Note: the PDK is modified. The flow below ran on IHP SG13G2 with a modified .lib file, in which the cells' delays, pin capacitances and power were randomly rescaled. The results are therefore not those of the original IHP SG13G2. The other PDK files (.lef, .gds, wire RC) are unchanged.

**src/rtl/imem_loader.sv**
```systemverilog
// Byte-stream loader for the instruction memory: a 16-bit little-endian word count,
// then that many little-endian 32-bit words. The core is held in reset while a load runs.
module imem_loader #(
   parameter int DEPTH    = 128,
   parameter bit AUTO_RUN = 1'b0
) (
   input  logic        clk,
   input  logic        rst_n,
   input  logic        start,
   input  logic        in_valid,
   input  logic [7:0]  in_data,
   output logic        in_ready,
   output logic        WE,
   output logic [31:0] WA,
   output logic [31:0] WD,
   output logic        cpu_rst_n,
   output logic        busy,
   output logic        done,
   output logic        err,
   output logic [15:0] word_cnt,
   output logic [2:0]  dbg_state
);

   typedef enum logic [2:0] {
      S_IDLE  = 3'd0,
      S_LEN0  = 3'd1,
      S_LEN1  = 3'd2,
      S_DATA  = 3'd3,
      S_WRITE = 3'd4,
      S_DONE  = 3'd5,
      S_ERROR = 3'd6
   } state_t;

   state_t      state_q, state_d;
   logic [15:0] len_q, len_d;
   logic [1:0]  byte_idx_q, byte_idx_d;
   logic [31:0] word_q, word_d;
   logic [15:0] word_cnt_q, word_cnt_d;
   logic        we_q, we_d;
   logic [31:0] wa_q, wa_d;
   logic [31:0] wd_q, wd_d;
   logic        in_ready_q, in_ready_d;
   logic        busy_q, busy_d;
   logic        done_q, done_d;
   logic        err_q, err_d;
   logic        cpu_rst_n_q, cpu_rst_n_d;

   logic        xfer;
   logic [15:0] new_len;
   logic [31:0] word_nxt;
   logic [15:0] cnt_inc;

   // Handshake: a byte moves on a rising edge when in_valid and in_ready are both high
   // in the cycle before it. in_ready is a registered function of the state only.
   always_comb begin
      xfer     = in_valid & in_ready_q;
      new_len  = {in_data, len_q[7:0]};
      word_nxt = word_q;
      word_nxt[{byte_idx_q, 3'b000} +: 8] = in_data;
      cnt_inc  = word_cnt_q + 16'd1;

      state_d     = state_q;
      len_d       = len_q;
      byte_idx_d  = byte_idx_q;
      word_d      = word_q;
      word_cnt_d  = word_cnt_q;
      we_d        = 1'b0;
      wa_d        = wa_q;
      wd_d        = wd_q;
      busy_d      = busy_q;
      done_d      = done_q;
      err_d       = err_q;
      cpu_rst_n_d = cpu_rst_n_q;

      case (state_q)
         S_IDLE, S_DONE, S_ERROR: begin
            if (start) begin
               state_d     = S_LEN0;
               cpu_rst_n_d = 1'b0;
               busy_d      = 1'b1;
               done_d      = 1'b0;
               err_d       = 1'b0;
               word_cnt_d  = 16'd0;
            end
         end
         S_LEN0: begin
            if (xfer) begin
               len_d[7:0] = in_data;
               state_d    = S_LEN1;
            end
         end
         S_LEN1: begin
            if (xfer) begin
               len_d = new_len;
               if (new_len == 16'd0) begin
                  state_d     = S_DONE;
                  busy_d      = 1'b0;
                  done_d      = 1'b1;
                  cpu_rst_n_d = 1'b1;
               end else if (new_len > 16'(DEPTH)) begin
                  state_d = S_ERROR;
                  busy_d  = 1'b0;
                  err_d   = 1'b1;
               end else begin
                  state_d    = S_DATA;
                  byte_idx_d = 2'd0;
               end
            end
         end
         S_DATA: begin
            if (xfer) begin
               word_d     = word_nxt;
               byte_idx_d = byte_idx_q + 2'd1;
               // The write strobe and address/data are loaded as WRITE is entered.
               if (byte_idx_q == 2'd3) begin
                  state_d = S_WRITE;
                  we_d    = 1'b1;
                  wa_d    = {14'd0, word_cnt_q, 2'b00};
                  wd_d    = word_nxt;
               end
            end
         end
         S_WRITE: begin
            word_cnt_d = cnt_inc;
            if (cnt_inc == len_q) begin
               state_d     = S_DONE;
               busy_d      = 1'b0;
               done_d      = 1'b1;
               cpu_rst_n_d = 1'b1;
            end else begin
               state_d = S_DATA;
            end
         end
         default: state_d = S_IDLE;
      endcase

      in_ready_d = (state_d == S_LEN0) || (state_d == S_LEN1) || (state_d == S_DATA);
   end

   always_ff @(posedge clk or negedge rst_n) begin
      if (!rst_n) begin
         state_q     <= S_IDLE;
         len_q       <= 16'd0;
         byte_idx_q  <= 2'd0;
         word_q      <= 32'd0;
         word_cnt_q  <= 16'd0;
         we_q        <= 1'b0;
         wa_q        <= 32'd0;
         wd_q        <= 32'd0;
         in_ready_q  <= 1'b0;
         busy_q      <= 1'b0;
         done_q      <= 1'b0;
         err_q       <= 1'b0;
         cpu_rst_n_q <= AUTO_RUN;
      end else begin
         state_q     <= state_d;
         len_q       <= len_d;
         byte_idx_q  <= byte_idx_d;
         word_q      <= word_d;
         word_cnt_q  <= word_cnt_d;
         we_q        <= we_d;
         wa_q        <= wa_d;
         wd_q        <= wd_d;
         in_ready_q  <= in_ready_d;
         busy_q      <= busy_d;
         done_q      <= done_d;
         err_q       <= err_d;
         cpu_rst_n_q <= cpu_rst_n_d;
      end
   end

   assign in_ready  = in_ready_q;
   assign WE        = we_q;
   assign WA        = wa_q;
   assign WD        = wd_q;
   assign cpu_rst_n = cpu_rst_n_q;
   assign busy      = busy_q;
   assign done      = done_q;
   assign err       = err_q;
   assign word_cnt  = word_cnt_q;
   assign dbg_state = state_q;

endmodule
```
**config.mk**
```make
export PLATFORM = ihp-sg13g2
export DESIGN_NAME = imem_loader
export DESIGN_NICKNAME = d
export VERILOG_FILES = /design/src/rtl/imem_loader.sv
export SDC_FILE = /design/constraint.sdc
export NUM_CORES = 1
export LEC_CHECK = 0
export BUFFER_PORTS_ARGS = -buffer_cell sg13g2_buf_2
export CAP_MARGIN = 15
export CORE_MARGIN = 25
export CORE_UTILIZATION = 51
export CTS_CLUSTER_SIZE = 8
export DETAILED_ROUTE_END_ITERATION = 8
export LIB_FILES = /design/modified/sg13g2_stdcell_typ_1p20V_25C.lib
export PLACE_DENSITY_LB_ADDON = 0.05
export SYNTH_ARGS = -nofsm -noshare
export SYNTH_HDL_FRONTEND = slang
export SYNTH_SLANG_ARGS = --single-unit
export TNS_END_PERCENT = 30
```
**constraint.sdc**
```tcl
create_clock -name clk -period 1.3 [get_ports clk]
set_input_delay 0.325 -clock clk [delete_from_list [all_inputs] [get_ports clk]]
set_output_delay 0.325 -clock clk [all_outputs]
set_load 0.005 [all_outputs]
```
**ihp-sg13g2_excerpts/config.mk**
```make
# From ihp-sg13g2/config.mk (excerpt)
# A value set with ?= is a default, which the design's own settings replace.
export DONT_USE_CELLS += \
sg13g2_lgcp_1 \
sg13g2_sighold \
sg13g2_slgcp_1 \
sg13g2_dfrbp_2
export IO_PLACER_V ?= Metal2
export IO_PLACER_H ?= Metal3
export MIN_ROUTING_LAYER    ?= Metal2
export MAX_ROUTING_LAYER    ?= Metal5
```
**ihp-sg13g2_excerpts/tech.lef**
```lef
# From ihp-sg13g2/lef/sg13g2_tech.lef (excerpt)
LAYER Metal2
  TYPE ROUTING ;
  DIRECTION VERTICAL ;
  PITCH 0.48 ;
  WIDTH 0.20 ;
END Metal2
LAYER Metal3
  TYPE ROUTING ;
  DIRECTION HORIZONTAL ;
  PITCH 0.42 ;
  WIDTH 0.20 ;
END Metal3
LAYER Metal4
  TYPE ROUTING ;
  DIRECTION VERTICAL ;
  PITCH 0.48 ;
  WIDTH 0.20 ;
END Metal4
LAYER Metal5
  TYPE ROUTING ;
  DIRECTION HORIZONTAL ;
  PITCH 0.42 ;
  WIDTH 0.20 ;
END Metal5
# From ihp-sg13g2/lef/sg13g2_stdcell.lef (excerpt)
SITE CoreSite
  CLASS CORE ;
  SIZE 0.48 BY 3.78 ;
END CoreSite
```
**ihp-sg13g2_excerpts/setRC.tcl**
```tcl
# From ihp-sg13g2/setRC.tcl (excerpt)
# kohm/um and pF/um, for estimates until the routed wires are extracted.
set_layer_rc -layer Metal2 -resistance 2.53519E-03 -capacitance 1.69121E-04
set_layer_rc -layer Metal3 -resistance 1.54329E-03 -capacitance 1.82832E-04
set_layer_rc -layer Metal4 -resistance 6.31424E-04 -capacitance 1.66454E-04
set_layer_rc -layer Metal5 -resistance 6.84051E-04 -capacitance 8.57431E-05
set_wire_rc -signal -resistance 2.07259E-03 -capacitance 1.73072E-04
set_wire_rc -clock -resistance 2.48603E-03 -capacitance 1.44812E-04
```
**ihp-sg13g2_excerpts/modified/cells.lib**
```liberty
/* modified .lib (not the original values) */
/* An excerpt, not the whole library; the values are the modified ones that the flow read. Cells:
   for some kinds of gate, the type with the most total area after synthesis (run 1). Some cells of
   the worst setup path after synthesis (run 1) are included. Some of that path's arcs have their
   delay table, with only the index points near the path's slews and loads. Of an arc's conditions,
   only those that set its delay on the path are kept. Further tables are examples, with their first
   few index points only. Everything else is left out. */
/* /design/modified/sg13g2_stdcell_typ_1p20V_25C.lib (modified) */
library (sg13g2_stdcell_typ_1p20V_25C) {
  delay_model : table_lookup;
  capacitive_load_unit (1,pf);
  leakage_power_unit : "1pW";
  time_unit : "1ns";
  voltage_unit : "1V";
  input_threshold_pct_fall : 50;
  input_threshold_pct_rise : 50;
  nom_voltage : 1.2;
  output_threshold_pct_fall : 50;
  output_threshold_pct_rise : 50;
  slew_lower_threshold_pct_fall : 20;
  slew_lower_threshold_pct_rise : 20;
  slew_upper_threshold_pct_fall : 80;
  slew_upper_threshold_pct_rise : 80;
  power_lut_template (POWER_7x7ds1) {
    variable_1 : input_transition_time;
    variable_2 : total_output_net_capacitance;
  }
  lu_table_template (TIMING_DELAY_7x7ds1) {
    variable_1 : input_net_transition;
    variable_2 : total_output_net_capacitance;
  }
  power_lut_template (passive_POWER_7x1ds1) {
    variable_1 : input_transition_time;
  }
  cell (sg13g2_a21oi_1) {
    area : 9.072;
    cell_leakage_power : 78.9891;
    pin (Y) {
      direction : "output";
      function : "!((A1*A2)+B1)";
      timing () {
        related_pin : "B1";
        timing_sense : negative_unate;
        timing_type : combinational;
        when : "(A1 * !A2)";
        cell_fall (TIMING_DELAY_7x7ds1) {
          index_1 ("0.0186, 0.0966");
          index_2 ("0.001, 0.0234, 0.039");
          values ( \
            "0.0186993, 0.0624566, 0.0916272", \
            "0.0370007, 0.101239, 0.132957" \
          );
        }
      }
    }
    pin (A1) {
      direction : "input";
      capacitance : 0.00280295;
    }
    pin (A2) {
      direction : "input";
      capacitance : 0.00283603;
    }
    pin (B1) {
      direction : "input";
      capacitance : 0.00267681;
    }
  }
  cell (sg13g2_and2_1) {
    area : 9.072;
    cell_leakage_power : 169.26;
    pin (X) {
      direction : "output";
      function : "(A*B)";
    }
    pin (A) {
      direction : "input";
      capacitance : 0.00266969;
    }
    pin (B) {
      direction : "input";
      capacitance : 0.00266293;
    }
  }
  cell (sg13g2_and4_1) {
    area : 14.5152;
    pin (X) {
      direction : "output";
      function : "(A*B*C*D)";
      timing () {
        related_pin : "B";
        timing_sense : positive_unate;
        timing_type : combinational;
        cell_rise (TIMING_DELAY_7x7ds1) {
          index_1 ("0.0186, 0.0966, 0.174");
          index_2 ("0.001, 0.0234, 0.039");
          values ( \
            "0.118652, 0.196041, 0.23786", \
            "0.146053, 0.223707, 0.265964", \
            "0.167921, 0.246934, 0.289363" \
          );
        }
      }
    }
    pin (A) {
      direction : "input";
      capacitance : 0.00248826;
    }
    pin (B) {
      direction : "input";
      capacitance : 0.00262058;
    }
    pin (C) {
      direction : "input";
      capacitance : 0.00261575;
    }
    pin (D) {
      direction : "input";
      capacitance : 0.00262411;
    }
  }
  cell (sg13g2_buf_4) {
    area : 14.5152;
    pin (X) {
      direction : "output";
      function : "A";
      timing () {
        related_pin : "A";
        timing_sense : positive_unate;
        timing_type : combinational;
        cell_rise (TIMING_DELAY_7x7ds1) {
          index_1 ("0.0186, 0.0966");
          index_2 ("0.001, 0.0936");
          values ( \
            "0.0807835, 0.166978", \
            "0.128321, 0.215864" \
          );
        }
      }
    }
    pin (A) {
      direction : "input";
      capacitance : 0.00299874;
    }
  }
  cell (sg13g2_buf_8) {
    area : 23.5872;
    cell_leakage_power : 401.76;
    pin (X) {
      direction : "output";
      function : "A";
    }
    pin (A) {
      direction : "input";
      capacitance : 0.00693828;
    }
  }
  cell (sg13g2_dfrbpq_1) {
    area : 48.9888;
    cell_leakage_power : 464.57;
    pin (Q) {
      direction : "output";
      function : "IQ";
      timing () {
        related_pin : "CLK";
        timing_sense : non_unate;
        timing_type : rising_edge;
        cell_rise (TIMING_DELAY_7x7ds1) {
          index_1 ("0.0186, 0.0966");
          index_2 ("0.001, 0.0234");
          values ( \
            "0.196953, 0.279161", \
            "0.244293, 0.327225" \
          );
        }
      }
    }
    pin (CLK) {
      direction : "input";
      capacitance : 0.00232653;
      internal_power () {
        rise_power (passive_POWER_7x1ds1) {
          index_1 ("0.0186, 0.0966, 0.174");
          values ( \
            "0.00762229, 0.00735574, 0.00737396" \
          );
        }
      }
    }
    pin (D) {
      direction : "input";
      capacitance : 0.00119248;
    }
    pin (RESET_B) {
      direction : "input";
      capacitance : 0.00427279;
    }
    ff (IQ,IQN) {
      clear : "RESET_B'";
      clocked_on : "CLK";
      next_state : "D";
    }
  }
  cell (sg13g2_inv_1) {
    area : 5.4432;
    cell_leakage_power : 37.8019;
    pin (Y) {
      direction : "output";
      function : "!(A)";
      timing () {
        related_pin : "A";
        timing_sense : negative_unate;
        timing_type : combinational;
        cell_rise (TIMING_DELAY_7x7ds1) {
          index_1 ("0.0186, 0.0966");
          index_2 ("0.001, 0.0234, 0.039");
          values ( \
            "0.0250889, 0.103574, 0.156327", \
            "0.0485967, 0.155402, 0.210257" \
          );
        }
      }
    }
    pin (A) {
      direction : "input";
      capacitance : 0.00220794;
    }
  }
  cell (sg13g2_mux2_1) {
    area : 18.144;
    cell_leakage_power : 137.95;
    pin (X) {
      direction : "output";
      function : "(!S*A0)+(S*A1)";
      internal_power () {
        related_pin : "S";
        rise_power (POWER_7x7ds1) {
          index_1 ("0.0186, 0.0966");
          index_2 ("0.001, 0.0234, 0.039");
          values ( \
            "0.00726142, 0.0075659, 0.0075879", \
            "0.00718834, 0.00747738, 0.0075241" \
          );
        }
      }
    }
    pin (A0) {
      direction : "input";
      capacitance : 0.002002;
    }
    pin (A1) {
      direction : "input";
      capacitance : 0.00207692;
    }
    pin (S) {
      direction : "input";
      capacitance : 0.00363622;
    }
  }
  cell (sg13g2_mux2_2) {
    area : 19.9584;
    pin (X) {
      direction : "output";
      function : "(!S*A0)+(S*A1)";
      timing () {
        related_pin : "S";
        timing_sense : negative_unate;
        timing_type : combinational;
        when : "(A0 * !A1)";
        cell_fall (TIMING_DELAY_7x7ds1) {
          index_1 ("0.0186, 0.0966");
          index_2 ("0.001, 0.0468");
          values ( \
            "0.143964, 0.214699", \
            "0.173985, 0.244947" \
          );
        }
      }
    }
    pin (A0) {
      direction : "input";
      capacitance : 0.0019959;
    }
    pin (A1) {
      direction : "input";
      capacitance : 0.00207019;
    }
    pin (S) {
      direction : "input";
      capacitance : 0.00363037;
    }
  }
  cell (sg13g2_nand2_1) {
    area : 7.2576;
    cell_leakage_power : 100.745;
    pin (Y) {
      direction : "output";
      function : "!(A*B)";
      timing () {
        related_pin : "A";
        timing_sense : negative_unate;
        timing_type : combinational;
        cell_rise (TIMING_DELAY_7x7ds1) {
          index_1 ("0.0186, 0.0966, 0.174");
          index_2 ("0.001, 0.0234");
          values ( \
            "0.022718, 0.0868603", \
            "0.0437056, 0.129513", \
            "0.0541793, 0.163308" \
          );
        }
      }
    }
    pin (A) {
      direction : "input";
      capacitance : 0.00227988;
    }
    pin (B) {
      direction : "input";
      capacitance : 0.00235271;
    }
  }
  cell (sg13g2_nor2_1) {
    area : 7.2576;
    cell_leakage_power : 103.654;
    pin (Y) {
      direction : "output";
      function : "!(A+B)";
    }
    pin (A) {
      direction : "input";
      capacitance : 0.00297987;
    }
    pin (B) {
      direction : "input";
      capacitance : 0.00286068;
    }
  }
  cell (sg13g2_nor4_2) {
    area : 21.7728;
    pin (Y) {
      direction : "output";
      function : "!(A+B+C+D)";
      timing () {
        related_pin : "A";
        timing_sense : negative_unate;
        timing_type : combinational;
        cell_rise (TIMING_DELAY_7x7ds1) {
          index_1 ("0.0186, 0.0966");
          index_2 ("0.001, 0.0468");
          values ( \
            "0.105644, 0.366808", \
            "0.129827, 0.391514" \
          );
        }
      }
    }
    pin (A) {
      direction : "input";
      capacitance : 0.0056437;
    }
    pin (B) {
      direction : "input";
      capacitance : 0.00560282;
    }
    pin (C) {
      direction : "input";
      capacitance : 0.00555862;
    }
    pin (D) {
      direction : "input";
      capacitance : 0.00542329;
    }
  }
  cell (sg13g2_o21ai_1) {
    area : 9.072;
    cell_leakage_power : 127.906;
    pin (Y) {
      direction : "output";
      function : "!((A1+A2)*B1)";
      timing () {
        related_pin : "A1";
        timing_sense : negative_unate;
        timing_type : combinational;
        cell_rise (TIMING_DELAY_7x7ds1) {
          index_1 ("0.0186, 0.0966, 0.174");
          index_2 ("0.001, 0.0234, 0.039");
          values ( \
            "0.0594889, 0.199028, 0.294576", \
            "0.08486, 0.227868, 0.323668", \
            "0.101357, 0.252551, 0.348701" \
          );
        }
      }
      internal_power () {
        related_pin : "B1";
        rise_power (POWER_7x7ds1) {
          index_1 ("0.0186, 0.0966, 0.174");
          index_2 ("0.001, 0.0234");
          values ( \
            "0.00101842, 0.00132726", \
            "0.000926194, 0.00118532", \
            "0.00101536, 0.00109833" \
          );
        }
      }
    }
    pin (A1) {
      direction : "input";
      capacitance : 0.00229265;
    }
    pin (A2) {
      direction : "input";
      capacitance : 0.00227161;
    }
    pin (B1) {
      direction : "input";
      capacitance : 0.00218255;
    }
  }
  cell (sg13g2_or2_1) {
    area : 9.072;
    cell_leakage_power : 80.4265;
    pin (X) {
      direction : "output";
      function : "(A+B)";
      timing () {
        related_pin : "A";
        timing_sense : positive_unate;
        timing_type : combinational;
        cell_rise (TIMING_DELAY_7x7ds1) {
          index_1 ("0.0186, 0.0966, 0.174");
          index_2 ("0.001, 0.0234, 0.039");
          values ( \
            "0.0789134, 0.171277, 0.232084", \
            "0.130943, 0.224039, 0.28492", \
            "0.164496, 0.25881, 0.319633" \
          );
        }
      }
    }
    pin (A) {
      direction : "input";
      capacitance : 0.00170344;
    }
    pin (B) {
      direction : "input";
      capacitance : 0.00158501;
    }
  }
  cell (sg13g2_tielo) {
    area : 7.2576;
    cell_leakage_power : 69.4176;
    pin (L_LO) {
      direction : "output";
      function : "0";
    }
  }
  cell (sg13g2_xnor2_1) {
    area : 14.5152;
    cell_leakage_power : 171.395;
    pin (Y) {
      direction : "output";
      function : "!(A^B)";
      timing () {
        related_pin : "A";
        timing_sense : non_unate;
        timing_type : combinational;
        cell_rise (TIMING_DELAY_7x7ds1) {
          index_1 ("0.0186, 0.0966");
          index_2 ("0.001, 0.0234, 0.039");
          values ( \
            "0.0565719, 0.193872, 0.287401", \
            "0.0852153, 0.227326, 0.321234" \
          );
        }
      }
    }
    pin (A) {
      direction : "input";
      capacitance : 0.0053407;
    }
    pin (B) {
      direction : "input";
      capacitance : 0.00483389;
    }
  }
}
```
(results with the modified .lib)
# == Cells and area after synthesis (run 1), for the excerpt's cell types ==
# synth_cells_by_type
cell,count,area_um2
dfrbpq_1,114,5584.7
mux2_1,82,1487.8
o21ai_1,52,471.7
buf_8,11,259.5
nand2_1,25,181.4
buf_4,12,174.2
nor2_1,21,152.4
xnor2_1,9,130.6
a21oi_1,11,99.8
inv_1,18,98.0
and2_1,8,72.6
nor4_2,3,65.3
and4_1,3,43.5
mux2_2,2,39.9
or2_1,2,18.1
tielo,1,7.3
other types (22),131,1395.1
all cells,505,10282.1

# == Slew, load and delay along the worst setup path after synthesis (run 1) ==
# No wires, ideal clock.
# synth_launch
path_kind,register to register
launch_clk_at_ns,0.0000
# synth_arcs
cell,arc,edge_in_out,input_transition_ns,fanout,output_load_pF,arc_delay_ns,t_out_ns
dfrbpq_1,CLK to Q,rise to rise,0.0000,2,0.0190,0.2517,0.2517
buf_16,A to X,rise to rise,0.1089,10,0.0248,0.1166,0.3684
and4_2,A to X,rise to rise,0.0279,4,0.0104,0.1548,0.5231
and4_1,B to X,rise to rise,0.0531,1,0.0031,0.1381,0.6613
buf_4,A to X,rise to rise,0.0368,5,0.0144,0.1044,0.7656
mux2_2,S to X,rise to fall,0.0371,1,0.0057,0.1584,0.9240
nor4_2,A to Y,fall to rise,0.0370,3,0.0079,0.1505,1.0745
and4_1,D to X,rise to rise,0.1236,2,0.0057,0.1788,1.2533
a21oi_1,B1 to Y,rise to fall,0.0464,1,0.0012,0.0257,1.2790
# synth_capture
t_arrival_ns,1.2790
required_time_ns,1.1441
path_slack_ns,-0.1349

(results with the modified .lib)
==> metrics.yaml, run 1 <==
syn_avg_cell_area_um2: 20.4
numCtsBuffers: 49
grt_first_pass_wirelength_um: 31400
synth_area_leaders: "dfrbpq_1, mux2_1, o21ai_1"
via_per_inst: 5.76
end_kind: "register"
fanout_violations: 1
cp_max_fo: 4
setup_viol: 6
cp-start-kind: "register"
die_y_um: 192
crit_start: "word_cnt[2]"
yosysSeqAreaShare_pct: 54.3
synthTopCellsByCount: "dfrbpq_1, mux2_1, o21ai_1, buf_1, nand2_1"
multi_input_area_mm2: 0.00384
netlist_area_mm2: 0.0103
yosysUniqueCellTypes: 38
diodes: 0
critPathCapture: "busy"
boundaryPins: 101
regArea_mm2: 0.00561
cts.sinks: 114
insertion_delay_ns: 0.39
ir_worst_vdd_v: 0.00729
hold_viol: 0
wl_um: 21100
violations: "fanout limit, setup timing"
cts_hold_buf: 0
port_buffers: 84
power_mw: 11.4
std_cell_rows: 37
hp-class: "in2async"
fin_nets: 748
r2r_cells: 7
chipWidth_um: 192
drc: 0
rr_startpoint: "word_cnt[2]"
detail-route-antenna-nets: 0
antenna_found_initial: 0
grt_pass1_vias: 4483
nFillCells: 924
rsz0062_at_grt: "yes"
slew_viol_final: 0
fin_worst_skew_ns: 0.00446
post-synth-top-count-cell: "dfrbpq_1"
worst_slack_ns: -0.0373
tapCellCount: 0
track_usage_pct: 7.64
yosys_warnings: 1
synth.largest_area_cell: "dfrbpq_1"
gp_congestion: 0.526
post-route-period-util_pct: 103
yosys.area.top_type_share_pct: 54.3
cts_root_buf: "buf_8"
ys_seq_elements: 114
cts_tree: "built"
holdWs_ns: 0.219
fmax_mhz: 748
start_util_pct: 52.1
max_slew_margin_pct: 88.7
worstSetupPathType: "reg2reg"
cts.clk_slew.worst_paths_ns: 0.02
p_leak_nw: 531
worstMarginPinSlew_ns: 0.282
drive_gt1_share_pct: 27.1
ff2ff_setup_slack_ns: -0.04
htree_levels: 5
wl_per_cell_um: 28.1
clock_path_buffers: 3
drt_iter0_markers: 154
grt_overflow: 0
finalSetupTns_ns: -0.187
grt_start_max_net_pins: 17
status: "finished with violations"
fin_crit_ns: 1.34
crit_arrival_ns: 1.56
first_pass_iters: 4
core_area_mm2: 0.0197
fp.dieArea_mm2: 0.0369
routed-via-count: 4317
area.growth.synth_to_final_pct: 28.4
powerDensity_mw_per_mm2: 861
syn_inst: 505
max_cap_viol_count: 0
worstPathRequired_ns: 1.53
synth_ff_type: "dfrbpq_1"
dp_hpwl_um: 16100
reg2reg_to: "busy"
how the worst min path moves through the flow:
| stage | end | slack, ns | cells after the start |
|---|---|---|---|
| detailed placement | WA[7] | 0.32 | 2 |
| CTS | WA[14] | 0.21 | 1 |
| global route | WA[14] | 0.20 | 1 |
| finish | WA[14] | 0.22 | 1 |
| global placement | WA[10] | 0.32 | 2 |
| floorplan | WA[10] | 0.31 | 2 |
logic make-up (layout without fill, tap and decap cells):
group                     count (synthesis)  after routing  synth area share, %
AOI/OAI and AO/OA                        79             79                 7.55
xor gates and xnor gates                 13             13                 1.84
buffers and inverters                    81            310                 8.89
DFF                                     114            114                 54.3
muxes                                    84             84                 14.9
other                                     1             16               0.0706
and+or+nand+nor                         133            133                 12.5
cells in the final DEF, fill, tap and decap left out, drive strengths merged, types with 4 or more instances in the layout:
master	synthesis	final
and4	6	6
a221oi	5	5
nand3b	5	5
and2	8	8
dfrbpq	114	114
nand2b	11	11
tielo	1	16
buf	63	278
nor4	11	11
and3	5	5
inv	18	32
mux2	84	84
nor2b	8	8
nand2	26	26
nor3	10	10
a21oi	11	11
a21o	7	7
nand3	15	15
nor2	23	23
a22oi	4	4
o21ai	52	52
xor2	4	4
xnor2	9	9
layout make-up:
class	count	share of cell area (%)
sequential	114	42.5
multi-input combinational	309	29.1
timing repair buffer	228	14.8
clock buffer	50	11.4
tie	16	0.880
inverter	18	0.742
clock inverter	14	0.577
through the flow:
step	instances	setup slack (ns)	cell area [µm²]	util [%]
after floorplan	520	-0.0515	10400	-
after global placement	670	-0.0947	11300	57.4
after detailed placement	670	-0.0837	11300	57.4
after CTS	744	-0.0204	13000	66.0
after global routing	749	-0.105	13200	66.9
final	749	-0.0373	13200	66.9
flip-flops by register name, summed over array words and instances (netlist names):
register and flops:
WA 16, word_cnt 16, dbg_state 3, in_ready 1
WD 32, WE 1, len_q 16, byte_idx_q 2
err 1, word_q 24, busy 1, cpu_rst_n 1
critical path, stage by stage, from the launching register on:
cell and delay, ns:
dfrbpq_2 0.24, buf_1 0.09, and4_2 0.16, and4_1 0.14, mux2_2 0.17, nor4_2 0.14, and4_1 0.20, a21oi_1 0.04
metal layers:
layer | global-route usage [%] | routed length, µm
Metal2 | 19.2 | 11500
Metal3 | 11.9 | 9010
Metal4 | 0.220 | 571
Metal5 | 0 | 0
timing repair:
action / in CTS / in global routing
setup buffers: 10 / 7
pin swaps: 6 / 13
endpoints found under the setup margin: 9 / 68
resized for setup: 8 / 29
where the power goes:
group,internal [mW],total (mW),switching [mW]
Sequential,4.43,4.90,0.461
Combinational,1.20,2.36,1.16
Clock,2.90,4.11,1.21
Power figures use the tool's default switching activity.
==> run 2, diff against run 1 <==
- REMOVE_ABC_BUFFERS: not set -> 1
(results with the modified .lib)
==> run 2 against run 1 <==
  * The flow still finishes with violations (fanout limit, setup timing)
  * Utilization fell by 0.39 points
  * Global-route usage increased by 0.32 points
  * Clock skew up 0.0096 ns
  * Flip-flop and latch count did not move
  * Count of clock-buffer cells in the layout shrank 1
  * Die area stayed put
  * Routed wire length rose by 1.9%
  * Maximum frequency down 1.4%
  * Sequential share of layout area rose by 0.21 points
  * Worst hold slack gained 0.010 ns
==> metrics.yaml, run 2 (synthesis gave the netlist of run 1 again) <==
status: "finished with violations"
violations: "fanout limit, setup timing"
end_kind: "register"
grt_start_max_net_pins: 17  # unchanged
worst_slack_ns: -0.0561  # -0.0188 ns
die_y_um: 192  # unchanged
cts_tree: "built"
first_pass_iters: 4  # unchanged
final_area_mm2: 0.0131  # -0.58%
std_cell_rows: 37  # unchanged
wl_um: 21500  # +1.9%
core_area_mm2: 0.0197  # unchanged
holdWs_ns: 0.230  # +0.0101 ns
clockPowerShare_pct: 36.4  # +0.2 points
final_util_pct: 66.5  # -0.39 points
rsz0062_at_grt: "yes"
routed-via-count: 4350  # +0.76%
boundaryPins: 101  # unchanged
grt_pass1_vias: 4760  # +6.2%
numCtsBuffers: 49  # unchanged
slowest_stage: "dfrbpq_1"
fin_crit_ns: 1.36  # +0.0188 ns
crit_chain: "buf_8 > nand3_1 > buf_1 > nor4_2 > o21ai_1 > a22oi_1 > nand4_1 > nand2_1"
fin_worst_skew_ns: 0.0141  # +0.00959 ns
start_util_pct: 52.1  # unchanged
gp_congestion: 0.525  # -0.25%
antenna_found_initial: 0  # unchanged
fmax_mhz: 737  # -1.4%
cts.sinks: 114  # unchanged
chipWidth_um: 192  # unchanged
final_cell_mix: "buf_2, dfrbpq_1, mux2_1, buf_1, o21ai_1"
diodes: 0  # unchanged
multi_input_area_mm2: 0.00382  # -0.47%
power_switching_mw: 2.85  # +0.77%
fp.dieArea_mm2: 0.0369  # unchanged
htree_levels: 5  # unchanged
largest_register_ffs: 32  # unchanged
via_per_inst: 5.91  # +2.5%
ir_worst_vdd_v: 0.00899  # +23%
fanout_violations: 1  # unchanged
setup_viol: 6  # unchanged
cp_slowest_stage_delay_ns: 0.24  # about the same
cts_root_buf: "buf_8"
post-route-period-util_pct: 104  # +1.4 points
worstMarginPinSlew_ns: 0.245  # -0.0378 ns
slew_viol_final: 0  # unchanged
p_int_mw: 8.51  # -0.28%
wl_metal2_um: 11300  # -1.6%
regArea_mm2: 0.00560  # about the same
combPwrFrac_pct: 20.6  # -0.2 points
max_cap_viol_count: 0  # unchanged
p_leak_nw: 538  # +1.3%
worstPathRequired_ns: 1.53  # about the same
cts.clk_slew.worst_paths_ns: 0.03  # about the same
final_cells: 736  # -1.7%
grt_first_pass_wirelength_um: 33000  # +5.0%
wl_metal3_um: 9530  # +5.9%
clock_path_buffers: 3  # unchanged
seqPwrFrac_pct: 43.0  # about the same
drc: 0  # unchanged
placed_cells: 667  # -0.45%
worstSetupPathType: "reg2reg"
route.metal4.wl_um: 632  # +11%
area.growth.synth_to_final_pct: 27.7
drive_gt1_share_pct: 28.7  # +1.6 points
path_delay_family: "simple AND/OR/NAND/NOR gates"
powerDensity_mw_per_mm2: 866  # +0.57%
detail-route-antenna-nets: 0  # unchanged
critPathBufInv: 2  # +1
port_buffers: 84  # unchanged
track_usage_pct: 7.96  # +0.32 points
crit_arrival_ns: 1.59  # +0.03 ns
hp-class: "in2reg"
cp_max_fo: 8  # +4
grt_overflow: 0  # unchanged
drt_iter0_markers: 251  # +63%
final_common_cell: "buf_2"
insertion_delay_ns: 0.40  # about the same
cp-start-kind: "register"
nFillCells: 928  # +0.43%
dp_hpwl_um: 16300  # +1.7%
finalSetupTns_ns: -0.213  # -0.0257 ns
wl_per_cell_um: 29.2  # +3.7%
dpl_cell_area_mm2: 0.0113  # -0.18%
fin_nets: 736  # -1.6%
tapCellCount: 0  # unchanged
switching_share_pct: 25.1  # +0.20 points
hold_viol: 0  # unchanged
max_slew_margin_pct: 90.2  # +1.5 points
## run 2: layer usage
| metal | GRT usage [%] | up-vias | part of all wire, % |
|---|---|---|---|
| Metal1 | - | 2265 | - |
| Metal2 | 20.0 | 2006 | 53 |
| Metal3 | 12.5 | 79 | 44 |
| Metal4 | 0.134 | 0 | 2.9 |
| Metal5 | 0 | - | 0 |
## run 2: power by group through the flow
stage	clock network (mW)	registers, mW	logic [mW]
3_3_place_gp	0	4.87	2.24
3_5_place_dp	0	4.90	2.29
6_report	4.13	4.88	2.34
4_1_cts	4.17	4.89	2.37
5_1_grt	4.37	5.00	2.66
2_1_floorplan	0	4.82	1.22
## run 2: repair_timing
action,4_1_cts,5_1_grt
hold buffers,0,0
setup buffers,3,4
endpoints found under the setup margin,15,54
pin swaps,9,11
resized for setup,25,21
## run 2: tightest hold or removal path, cell delays in order
cell and delay [ns]:
buf_2 0.10, o21ai_1 0.08, a21oi_1 0.06
## run 2: area by class of cell
| class | count | area share (%) |
|---|---|---|
| Clock buffer | 49 | 11.5 |
| Multi-Input combinational cell | 309 | 29.1 |
| Timing Repair Buffer | 216 | 14.6 |
| Sequential cell | 114 | 42.7 |
| Inverter | 18 | 0.746 |
| Tie cell | 16 | 0.885 |
| Clock inverter | 14 | 0.581 |
## run 2: stage by stage
stage,setup WS [ns],total power [mW]
after global placement,-0.0560,7.11
final,-0.0561,11.4
after floorplan,-0.618,6.04
after global routing,-0.144,12.0
after detailed placement,-0.0906,7.19
after CTS,-0.0369,11.4
## run 2: worst paths after layout
kind                              from      endpoint  slack [ns]  depth (start not counted)
setup / recovery           word_cnt[6]  dbg_state[2]       -0.06                          8
hold / removal                   start          busy        0.23                          3
setup reg to reg           word_cnt[6]  dbg_state[2]       -0.06                          8
hold reg to reg                  WA[3]         WA[3]        0.32                          2
max in group asynchronous        rst_n        WD[20]        0.58                          3
min in group asynchronous        rst_n        WA[16]        0.33                          2
==> run 3, diff against run 2 <==
- CORE_UTILIZATION: 51 -> 60
- clock period: 1.3 -> 1.75 ns (I/O delays scaled with it)
(results with the modified .lib)
==> run 3 against run 2 <==
  * Setup slack gained 0.24 ns
  * Count of clock-buffer cells in the layout unchanged
  * Non-clock buffer count down 74
  * Sequential power down 26%
  * The run ends with fanout limit unresolved
  * First-iteration DRC count is 37% lower
  * Total power down 38%
  * Routed wire length shrank 9.1%
  * Largest power group unchanged
  * Maximum frequency is 13% lower
  * Final cell count decreased by 10%
==> metrics.yaml, run 3 (synthesis gave the netlist of run 1 again) <==
status: "finished with violations"
violations: "fanout limit"
worstSetupPathType: "reg2reg"
power_mw: 7.01  # -38%
detail-route-antenna-nets: 0  # unchanged
fin_crit_ns: 1.56  # +0.207 ns
setup_viol: 0  # -6
die_y_um: 181  # -5.8%
via_per_inst: 6.13  # +3.7%
post-route-period-util_pct: 89.3  # -15 points
grt_overflow: 0  # unchanged
grt_pass1_vias: 4121  # -13%
ir_worst_vdd_v: 0.0138  # +54%
crit_chain: "nand3_1 > buf_2 > nor4_2 > o21ai_1 > nor4_2 > nand4_1 > o21ai_1"
fin_worst_skew_ns: 0.00957  # -0.00449 ns
start_util_pct: 61.5  # +9.4 points
path_delay_family: "simple AND/OR/NAND/NOR gates"
cts_hold_buf: 0  # unchanged
dp_hpwl_um: 14700  # -10%
cts.clk_slew.worst_paths_ns: 0.04  # about the same
fanout_violations: 1  # unchanged
std_cell_rows: 34  # -8.1%
slew_viol_final: 0  # unchanged
worstPathRequired_ns: 2.05  # +0.52 ns
wl_um: 19500  # -9.1%
insertion_delay_ns: 0.46  # +0.06 ns
cts_resized: 0  # -100%
hold_viol: 0  # unchanged
finalSetupTns_ns: 0  # +0.213 ns
antenna_found_initial: 0  # unchanged
core_area_mm2: 0.0167  # -15%
boundaryPins: 101  # unchanged
numCtsBuffers: 49  # unchanged
cts_root_buf: "buf_4"
grt_start_max_net_pins: 17  # unchanged
cts_tree: "built"
nFillCells: 773  # -17%
place_ws_ns: 0.209  # +0.299 ns
rsz0062_at_grt: "no"
first_pass_iters: 4  # unchanged
area.growth.synth_to_final_pct: 13.9
hp-class: "in2reg"
holdWs_ns: 0.213  # -0.0163 ns
critPathBufInv: 1  # -1
max_cap_viol_count: 0  # unchanged
cts.sinks: 114  # unchanged
track_usage_pct: 7.97  # +0.0088 points
chipWidth_um: 181  # -5.8%
htree_levels: 5  # unchanged
p_leak_nw: 404  # -25%
worstMarginPinSlew_ns: 0.284  # +0.0394 ns
port_buffers: 84  # unchanged
diodes: 0  # unchanged
clock_path_buffers: 3  # unchanged
wl_per_cell_um: 29.5  # +1.1%
largest_register_ffs: 32  # unchanged
grt_first_pass_wirelength_um: 29900  # -9.5%
max_slew_margin_pct: 88.7  # -1.6 points
routed-via-count: 4057  # -6.7%
final_cell_mix: "dfrbpq_1, buf_2, mux2_1"
end_kind: "register"
drc: 0  # unchanged
crit_arrival_ns: 1.86  # +0.27 ns
fin_nets: 662  # -10%
cp_slowest_stage_delay_ns: 0.30  # +0.06 ns
final_common_cell: "dfrbpq_1"
postCtsSetupRepairBufs: 0  # -3
tapCellCount: 0  # unchanged
worst_slack_ns: 0.187  # +0.243 ns
ff2ff_setup_slack_ns: 0.19  # +0.24 ns
fmax_mhz: 640  # -13%
fp.dieArea_mm2: 0.0327  # -11%
drive_gt1_share_pct: 24.3  # -4.3 points
powerDensity_mw_per_mm2: 598  # -31%
cp-start-kind: "register"
drt_iter0_markers: 158  # -37%
gp_congestion: 0.502  # -4.3%
slowest_stage: "dfrbpq_1"
cp_max_fo: 7  # -1
==> run 3: metal layers <==
metal,global-route usage (%),wire length [µm]
Metal5,0,0
Metal4,0,228
Metal3,12.3,8420
Metal2,20.4,10900
==> run 3: metrics by stage <==
| stage | instance area, µm² | cells | utilization (%) |
|---|---|---|---|
| floorplan | 9570 | 457 | - |
| global placement | 10800 | 599 | 64.5 |
| detailed placement | 10800 | 599 | 64.5 |
| CTS | 11700 | 662 | 70.1 |
| global route | 11700 | 662 | 70.1 |
| finish | 11700 | 662 | 70.1 |
==> run 3: final timing paths <==
kind                             startpoint  depth (start not counted)         to
min in group asynchronous             rst_n                          1   len_q[6]
worst max register to register  word_cnt[1]                          7  cpu_rst_n
worst min-delay path             in_data[1]                          3   len_q[1]
worst max-delay path            word_cnt[1]                          7  cpu_rst_n
max in group asynchronous             rst_n                          3  word_q[5]
worst min register to register       WA[16]                          2     WA[16]
==> run 3: power breakdown <==
part	switching, mW	total [mW]	internal, mW
logic	0.804	1.59	0.783
registers	0.347	3.62	3.28
clock network	0.716	1.80	1.08
total	1.87	7.01	5.14
==> run 3: worst register-to-register path, stage by stage (launching register included) <==
cell and delay, ns:
dfrbpq_1 0.30, nand3_1 0.20, buf_2 0.19, nor4_2 0.20, o21ai_1 0.12, nor4_2 0.14
nand4_1 0.19, o21ai_1 0.06
==> run 3: cell type report <==
cell class              instances  area (µm²)  share of cell area [%]
clock buffers                  49         856                    7.31
clock inverters                14        76.2                   0.651
inverters                      18        98.0                   0.836
multi-input cells             309        3780                    32.2
flip-flops and latches        114        5580                    47.7
tie cells                      16         116                   0.991
repair buffers                142        1210                    10.3
